### src/rtl/ssemi_fir_coeff_ctrl_pkg.sv
// Shared types for the FIR coefficient-load controller.
// SSEMI_FIR_COEFF_SYM_EN selects symmetric (mirrored) tap writes.
package ssemi_fir_ctrl_pkg;

    localparam int unsigned NUM_TAPS_DEF = 64;
    localparam int unsigned COEFF_W_DEF  = 18;
    localparam int unsigned TIMEOUT_DEF  = 1024;
    localparam int unsigned TAP_IDX_W    = $clog2(NUM_TAPS_DEF);

    typedef logic [TAP_IDX_W-1:0]          tap_idx_t;
    typedef logic signed [COEFF_W_DEF-1:0] coeff_t;

    typedef enum logic [2:0] {
        ST_IDLE   = 3'd0,
        ST_DRAIN  = 3'd1,
        ST_LOAD   = 3'd2,
        ST_STROBE = 3'd3,
        ST_DONE   = 3'd4
    } ssemi_fir_ctrl_state_e;

    function automatic int sym_half(input int n);
        return (n + 1) / 2;
    endfunction

endpackage

### src/rtl/ssemi_fir_coeff_ctrl_if.sv
// Host-side tap-write / commit bundle of the coefficient controller.
// Unaffected by SSEMI_FIR_COEFF_SYM_EN.
interface ssemi_fir_coeff_ctrl_if #(
    parameter int NUM_TAPS    = 64,
    parameter int COEFF_WIDTH = 18
);
    localparam int AW = $clog2(NUM_TAPS);

    logic                   wr_en;
    logic [AW-1:0]          wr_addr;
    logic [COEFF_WIDTH-1:0] wr_data;
    logic                   commit;
    logic                   cmd_ready;

    modport master (
        output wr_en, wr_addr, wr_data, commit,
        input  cmd_ready
    );

    modport slave (
        input  wr_en, wr_addr, wr_data, commit,
        output cmd_ready
    );

endinterface

### src/rtl/ssemi_fir_coeff_bank.sv
// Shadow/active coefficient banks with written-mask and write decode.
// SSEMI_FIR_COEFF_SYM_EN: a write to tap k also fills tap NUM_TAPS-1-k.
module ssemi_fir_coeff_bank
    import ssemi_fir_ctrl_pkg::*;
#(
    parameter int NUM_TAPS    = 64,
    parameter int COEFF_WIDTH = 18
) (
    input  logic                                i_clk,
    input  logic                                i_rst_n,
    input  logic                                wr_en,
    input  logic [$clog2(NUM_TAPS)-1:0]         wr_addr,
    input  logic [COEFF_WIDTH-1:0]              wr_data,
    input  logic                                copy,
    input  logic                                mask_clr,
    output logic [NUM_TAPS-1:0][COEFF_WIDTH-1:0] active,
    output logic                                mask_full
);

    logic [NUM_TAPS-1:0][COEFF_WIDTH-1:0] shadow;
    logic [NUM_TAPS-1:0]                  mask;
    logic [NUM_TAPS-1:0]                  hit;

`ifdef SSEMI_FIR_COEFF_SYM_EN
    localparam int HALF = sym_half(NUM_TAPS);

    always_comb begin
        hit = '0;
        for (int i = 0; i < NUM_TAPS; i++) begin
            hit[i] = wr_en && (int'(wr_addr) < HALF) &&
                     ((int'(wr_addr) == i) ||
                      (int'(wr_addr) == NUM_TAPS - 1 - i));
        end
    end
`else
    // Out-of-range addresses match no tap and fall through silently.
    always_comb begin
        hit = '0;
        for (int i = 0; i < NUM_TAPS; i++) begin
            hit[i] = wr_en && (int'(wr_addr) == i);
        end
    end
`endif

    // Full flag already includes a write landing in the same cycle.
    assign mask_full = &(mask | hit);

    always_ff @(posedge i_clk or negedge i_rst_n) begin
        if (!i_rst_n) begin
            shadow <= '0;
            active <= '0;
            mask   <= '0;
        end else begin
            for (int i = 0; i < NUM_TAPS; i++) begin
                if (hit[i]) shadow[i] <= wr_data;
            end
            if (mask_clr) mask <= '0;
            else          mask <= mask | hit;
            if (copy) active <= shadow;
        end
    end

endmodule

### src/rtl/ssemi_fir_coeff_ctrl.sv
// FIR coefficient-load controller: commit FSM, drain timeout, status.
// SSEMI_FIR_COEFF_SYM_EN (bank decode) enables symmetric tap loading.
module ssemi_fir_coeff_ctrl
    import ssemi_fir_ctrl_pkg::*;
#(
    parameter int NUM_TAPS       = 64,
    parameter int COEFF_WIDTH    = 18,
    parameter int TIMEOUT_CYCLES = 1024
) (
    input  logic                                 i_clk,
    input  logic                                 i_rst_n,
    input  logic                                 i_enable,
    ssemi_fir_coeff_ctrl_if.slave                host,
    input  logic                                 i_fir_busy,
    input  logic                                 i_fir_coeff_ready,
    output logic [NUM_TAPS-1:0][COEFF_WIDTH-1:0] o_coeff,
    output logic                                 o_coeff_valid,
    output logic                                 o_hold,
    output logic                                 o_commit_done,
    output logic                                 o_loaded,
    output logic                                 o_err_incomplete,
    output logic                                 o_err_timeout,
    output logic [2:0]                           o_state
);

    localparam int CW = $clog2(TIMEOUT_CYCLES);
    localparam logic [CW-1:0] CNT_LAST = CW'(TIMEOUT_CYCLES - 1);

    ssemi_fir_ctrl_state_e state, state_nx;

    logic [CW-1:0] cnt;
    logic          wr_ok;
    logic          commit_req;
    logic          mask_full;
    logic          can_commit;
    logic          bank_ld;
    logic          drained;
    logic          copy;
    logic          hold_d;
    logic          valid_d;
    logic          done_d;

    assign wr_ok      = host.wr_en && (state == ST_IDLE);
    assign commit_req = host.commit && i_enable && (state == ST_IDLE);
    // After a disable the retained active bank may be reloaded as-is.
    assign can_commit = mask_full || (!o_loaded && bank_ld);
    assign drained    = !i_fir_busy && i_fir_coeff_ready;
    assign copy       = (state == ST_LOAD) && i_enable;

    assign host.cmd_ready = (state == ST_IDLE);
    assign o_state        = state;

    ssemi_fir_coeff_bank #(
        .NUM_TAPS    (NUM_TAPS),
        .COEFF_WIDTH (COEFF_WIDTH)
    ) u_bank (
        .i_clk     (i_clk),
        .i_rst_n   (i_rst_n),
        .wr_en     (wr_ok),
        .wr_addr   (host.wr_addr),
        .wr_data   (host.wr_data),
        .copy      (copy),
        .mask_clr  (done_d),
        .active    (o_coeff),
        .mask_full (mask_full)
    );

    always_comb begin
        state_nx = state;
        unique case (state)
            ST_IDLE:   if (commit_req && can_commit) state_nx = ST_DRAIN;
            ST_DRAIN: begin
                if (drained)              state_nx = ST_LOAD;
                else if (cnt == CNT_LAST) state_nx = ST_IDLE;
            end
            ST_LOAD:   state_nx = ST_STROBE;
            ST_STROBE: state_nx = ST_DONE;
            ST_DONE:   state_nx = ST_IDLE;
            default:   state_nx = ST_IDLE;
        endcase
        if (!i_enable) state_nx = ST_IDLE;
    end

    // Decoded from the next state so the flopped outputs align with it.
    always_comb begin
        hold_d  = state_nx inside {ST_DRAIN, ST_LOAD, ST_STROBE, ST_DONE};
        valid_d = (state_nx == ST_STROBE);
        done_d  = (state_nx == ST_DONE);
    end

    always_ff @(posedge i_clk or negedge i_rst_n) begin
        if (!i_rst_n) begin
            state         <= ST_IDLE;
            o_hold        <= 1'b0;
            o_coeff_valid <= 1'b0;
            o_commit_done <= 1'b0;
        end else begin
            state         <= state_nx;
            o_hold        <= hold_d;
            o_coeff_valid <= valid_d;
            o_commit_done <= done_d;
        end
    end

    always_ff @(posedge i_clk or negedge i_rst_n) begin
        if (!i_rst_n) begin
            cnt <= '0;
        end else if (state == ST_DRAIN) begin
            cnt <= cnt + CW'(1);
        end else begin
            cnt <= '0;
        end
    end

    always_ff @(posedge i_clk or negedge i_rst_n) begin
        if (!i_rst_n) begin
            o_loaded         <= 1'b0;
            o_err_incomplete <= 1'b0;
            o_err_timeout    <= 1'b0;
            bank_ld          <= 1'b0;
        end else begin
            if (done_d) begin
                o_loaded         <= 1'b1;
                o_err_incomplete <= 1'b0;
                o_err_timeout    <= 1'b0;
            end else begin
                if (commit_req && !can_commit) o_err_incomplete <= 1'b1;
                if (state == ST_DRAIN && state_nx == ST_IDLE && i_enable)
                    o_err_timeout <= 1'b1;
                if (!i_enable) o_loaded <= 1'b0;
            end
            if (copy) bank_ld <= 1'b1;
        end
    end

endmodule
### src/flat_wrapper.sv
// flat-port wrapper written by rule: the top's interface ports become plain ports
module ssemi_fir_coeff_ctrl_flat import ssemi_fir_ctrl_pkg::*;
#(
    parameter int NUM_TAPS       = 64,
    parameter int COEFF_WIDTH    = 18,
    parameter int TIMEOUT_CYCLES = 1024
)
  (i_clk, i_rst_n, i_enable, i_fir_busy, i_fir_coeff_ready, o_coeff, o_coeff_valid, o_hold, o_commit_done, o_loaded, o_err_incomplete, o_err_timeout, o_state, host_wr_en, host_wr_addr, host_wr_data, host_commit, host_cmd_ready);
  ssemi_fir_coeff_ctrl_if #(.NUM_TAPS(NUM_TAPS), .COEFF_WIDTH(COEFF_WIDTH)) host_i ();
  input  logic i_clk;
  input  logic i_rst_n;
  input  logic i_enable;
  input  logic i_fir_busy;
  input  logic i_fir_coeff_ready;
  output logic [NUM_TAPS-1:0][COEFF_WIDTH-1:0] o_coeff;
  output logic o_coeff_valid;
  output logic o_hold;
  output logic o_commit_done;
  output logic o_loaded;
  output logic o_err_incomplete;
  output logic o_err_timeout;
  output logic [2:0] o_state;
  input wire logic [$bits(host_i.wr_en)-1:0] host_wr_en;
  input wire logic [$bits(host_i.wr_addr)-1:0] host_wr_addr;
  input wire logic [$bits(host_i.wr_data)-1:0] host_wr_data;
  input wire logic [$bits(host_i.commit)-1:0] host_commit;
  output wire logic [$bits(host_i.cmd_ready)-1:0] host_cmd_ready;
  assign host_i.wr_en = host_wr_en;
  assign host_i.wr_addr = host_wr_addr;
  assign host_i.wr_data = host_wr_data;
  assign host_i.commit = host_commit;
  assign host_cmd_ready = host_i.cmd_ready;
  ssemi_fir_coeff_ctrl #(.NUM_TAPS(NUM_TAPS), .COEFF_WIDTH(COEFF_WIDTH), .TIMEOUT_CYCLES(TIMEOUT_CYCLES)) u_core (.i_clk(i_clk), .i_rst_n(i_rst_n), .i_enable(i_enable), .host(host_i), .i_fir_busy(i_fir_busy), .i_fir_coeff_ready(i_fir_coeff_ready), .o_coeff(o_coeff), .o_coeff_valid(o_coeff_valid), .o_hold(o_hold), .o_commit_done(o_commit_done), .o_loaded(o_loaded), .o_err_incomplete(o_err_incomplete), .o_err_timeout(o_err_timeout), .o_state(o_state));
endmodule
### config.mk
export PLATFORM = asap7
export DESIGN_NAME = ssemi_fir_coeff_ctrl_flat
export DESIGN_NICKNAME = d
export VERILOG_FILES = /design/src/rtl/ssemi_fir_coeff_ctrl_pkg.sv /design/src/rtl/ssemi_fir_coeff_ctrl_if.sv /design/src/rtl/ssemi_fir_coeff_bank.sv /design/src/rtl/ssemi_fir_coeff_ctrl.sv /design/src/flat_wrapper.sv
export SDC_FILE = /design/constraint.sdc
export NUM_CORES = 2
export LEC_CHECK = 0
export ABC_AREA = 1
export BUFFER_PORTS_ARGS = -buffer_cell BUFx2_ASAP7_75t_R
export CAP_MARGIN = 25
export CORE_ASPECT_RATIO = 1.1
export CORE_MARGIN = 1.5
export CORE_UTILIZATION = 25
export CORNER = BC
export CTS_CLUSTER_SIZE = 12
export DETAILED_ROUTE_END_ITERATION = 8
export PLACE_DENSITY = 0.51
export SETUP_SLACK_MARGIN = 20.0
export SLEW_MARGIN = 10
export SYNTH_ARGS = -nofsm -noshare
export SYNTH_HDL_FRONTEND = slang
export SYNTH_SLANG_ARGS = --single-unit
### constraint.sdc
# times in ps, capacitances in fF
create_clock -name i_clk -period 470 [get_ports i_clk]
set_input_delay 47 -clock i_clk [delete_from_list [all_inputs] [get_ports i_clk]]
set_output_delay 47 -clock i_clk [all_outputs]
set_load 10 [all_outputs]
==> impl_metrics.csv <==
group,metric,value,unit
floorplanning,boundaryPins,1193,
clock_tree,cts_setup_buffers,0,
logic_synthesis,synth-seq-area-share,60.2,%
layout,syn2layout_area_growth,20.6,%
timing,worstMarginPinSlew,343,ps
logic_synthesis,synth_adder_area_share,0,%
worst_setup_path,critical_path_arrival,450,ps
clock_tree,clk_pin_slew_worst_paths,12,ps
worst_setup_path,crit_type,"flop to flop",
worst_setup_path,path_cells,"INVx1 > AND3x4 > BUFx6f > AND3x1 > AO21x1",
layout,nets,13900,
worst_setup_path,reg2reg_depth,5,
logic_synthesis,synth_area,0.00150,sq mm
worst_setup_path,critPathMaxStageDelay,49,ps
timing,fin_crit_sh,77.5,%
power_and_ir_drop,ir_drop,6320,uV
timing,final-setup-viol-count,0,
timing,slew_violations,28,
clock_tree,clockRootBuffer,"BUFx16f",
floorplanning,die-area,0.00649,sq mm
grt,grt_overflow,0,
clock_tree,cts_tree,"built",
timing,rsz0062_at_grt,"no",
routing,ant_nets,0,
worst_setup_path,cp_max_fo,87,
layout,multiInputGateArea,448,sq um
routing,wire_per_inst,3.47,microns
worst_setup_path,worstSetupPathDepth,5,
clock_tree,h-tree-depth,4,
min_path,min_path_type,"input port to flop",
grt,grt_max_degree,144,
clock_tree,insertion_delay,111,ps
logic_synthesis,synth-simple-area-share,15.8,%
timing,setup_tns,0,ps
clock_tree,cts_buffers,221,
layout,final_cell_mix,"DFFASRHQNx1, TIEHIx1, AO21x1",
worst_setup_path,start_kind,"flop",
logic_synthesis,synth_compound_area_share,14.0,%
clock_tree,cts_buffer_depth,4,
layout,fillers,27500,
floorplanning,die_y,84.4,microns
logic_synthesis,async_flop_share,100,%
routing,num_vias,108000,
worst_setup_path,endpoint_kind,"flop",
logic_synthesis,synth_ff_type,"DFFASRHQNx1",
routing,drc,0,
placed_design,port_buffers,1192,
timing,finalClockSkew,13.4,ps
floorplanning,die_x,77.0,microns
logic_synthesis,ys_warn_count,1,
timing,slew-limit-headroom,-7.23,%
timing,hold_viol_final,0,
placed_design,pre_cts_slack,119,ps
floorplanning,coreArea,0.00599,sq mm
run_status,violations,"max-slew violations",
layout,register_area,905,sq um
timing,max_freq,2750,MHz
routing,dr.pass1.iters,5,
placed_design,gp_congestion,0.575,
logic_synthesis,synth_xor_area_share,0,%
routing,routed_wl,51300,microns
routing,drtIter0Drc,3405,
floorplanning,num_rows,300,
floorplanning,initial_utilization,25.1,%
clock_tree,cts-resized-gates,0,
power_and_ir_drop,power_density,12300,mW/mm^2
worst_setup_path,crit_family,"simple AND/OR/NAND/NOR gates",
placed_design,dp_hpwl,35200,microns
logic_synthesis,synth_comb_area_leader,"simple AND/OR/NAND/NOR gates",
grt,grtUsageTotal,9.13,%
clock_tree,clock-sinks,2387,
routing,via_per_inst,7.28,
min_path,hold-path-cell-count,6,
logic_synthesis,synthDistinctLibCells,24,
power_and_ir_drop,p_total,22.3,mW
logic_synthesis,syn_inst,10300,
worst_setup_path,cp_num_buf_inv,2,
timing,setup_ws,106,ps
timing,fin_crit,364,ps
worst_setup_path,crit_required,556,ps
layout,antennaDiodeCount,0,
run_status,status,"finished, violations left",
grt,grt_pass1_vias,88100,
grt,grt_pass1_wl,69200,microns
job,maxCapViolations,0,
power_and_ir_drop,p_leak,844,nW
layout,drive_gt1_share,15.1,%
logic_synthesis,ys_seq_elements,2387,
logic_synthesis,syn_area_per_cell,0.146,sq um
worst_setup_path,cp_slowest_cell,"AND3x1",
repair_timing:
item | 4_1_cts | 5_1_grt
endpoints found under the hold margin | 1065 | 0
hold buffers | 156 | 0
setup endpoints to repair | 0 | 0
Yosys cell counts, types with 2 or more instances:
cell / instances / area [sq um]
NAND2x2: 69 / 10.1
AOI21x1: 68 / 7.93
INVx1: 2218 / 97.0
INVx3: 5 / 0.365
BUFx6f: 12 / 1.75
NOR2x1: 1294 / 113
BUFx3: 7 / 0.612
BUFx2: 684 / 49.9
AND2x4: 7 / 1.02
OA21x2: 73 / 7.45
AND3x1: 1095 / 95.8
AND2x2: 16 / 1.40
BUFx12f: 4 / 1.05
AO21x1: 2237 / 196
NAND2x1: 108 / 9.45
NOR2x2: 13 / 1.90
DFFASRHQNx1: 2387 / 905
NOR3x1: 24 / 3.85
BUFx4f: 2 / 0.233
kinds of logic after synthesis:
logic type | after synthesis
other cells | 1
compound gates | 2379
simple gates | 2628
flops | 2387
buf+inv | 2933
cell type report:
class                   instances  area share, %
multi-input cells            5007           24.7
clock inverters                11          0.249
repair buffers               1652           7.26
clock buffers                 227           5.30
tie cells                    2387           5.76
flip-flops and latches       2387           49.9
well taps                     902           1.45
inverters                    2224           5.39
state kept, by name, indices dropped and copies added, names as in the netlist:
name,flops
u_core.u_bank.shadow,1152
u_core.bank_ld,1
u_core.u_bank.active,1152
u_core.cnt,10
u_core.o_loaded,1
u_core.o_hold,1
u_core.o_commit_done,1
u_core.o_err_timeout,1
u_core.u_bank.mask,64
u_core.o_err_incomplete,1
u_core.o_state,2
u_core.o_coeff_valid,1
worst reg2reg max path: stages, from the launching register on:
cell and delay, ps:
DFFASRHQNx1 49, INVx1 17, AND3x4 43, BUFx6f 69, AND3x1 147, AO21x1 14
where the power goes:
| group | switching (mW) | internal, mW |
|---|---|---|
| registers | 0.390 | 6.87 |
| logic | 4.06 | 1.51 |
| clock network | 3.15 | 6.30 |
layer usage:
metal / wire length (microns) / global-route usage [%] / vias up
M5: 1410 / 1.50 / 8
M1: - / - / 36300
M2: 19500 / 21.6 / 62900
M3: 23300 / 17.3 / 7470
M4: 7050 / 4.51 / 1055
M7: 0 / 0 / -
M6: 30 / 0.00564 / 2
through the flow:
stage               utilization, %  std cells  hold slack, ps  area (sq um)
finish                        30.3      14800            26.8          1810
global placement              28.4      14400            38.8          1700
detailed placement            28.4      14400            39.0          1700
CTS                           30.3      14800           0.323          1810
floorplan                        -      12700            30.1          1610
global route                  30.3      14800            18.7          1810
final timing paths:
kind / from / end / slack, ps
min in group asynchronous: i_rst_n / u_core.u_bank.active[823] / 32
max in group asynchronous: i_rst_n / u_core.u_bank.shadow[349] / 235
setup reg to reg: u_core.o_state[1] / u_core.u_bank.active[801] / 106
hold / removal: host_wr_data[9] / u_core.u_bank.shadow[135] / 27
setup / recovery: u_core.o_state[1] / u_core.u_bank.active[801] / 106
hold reg to reg: u_core.bank_ld / u_core.bank_ld / 40
Note: power is estimated with default switching activity, not from simulation.
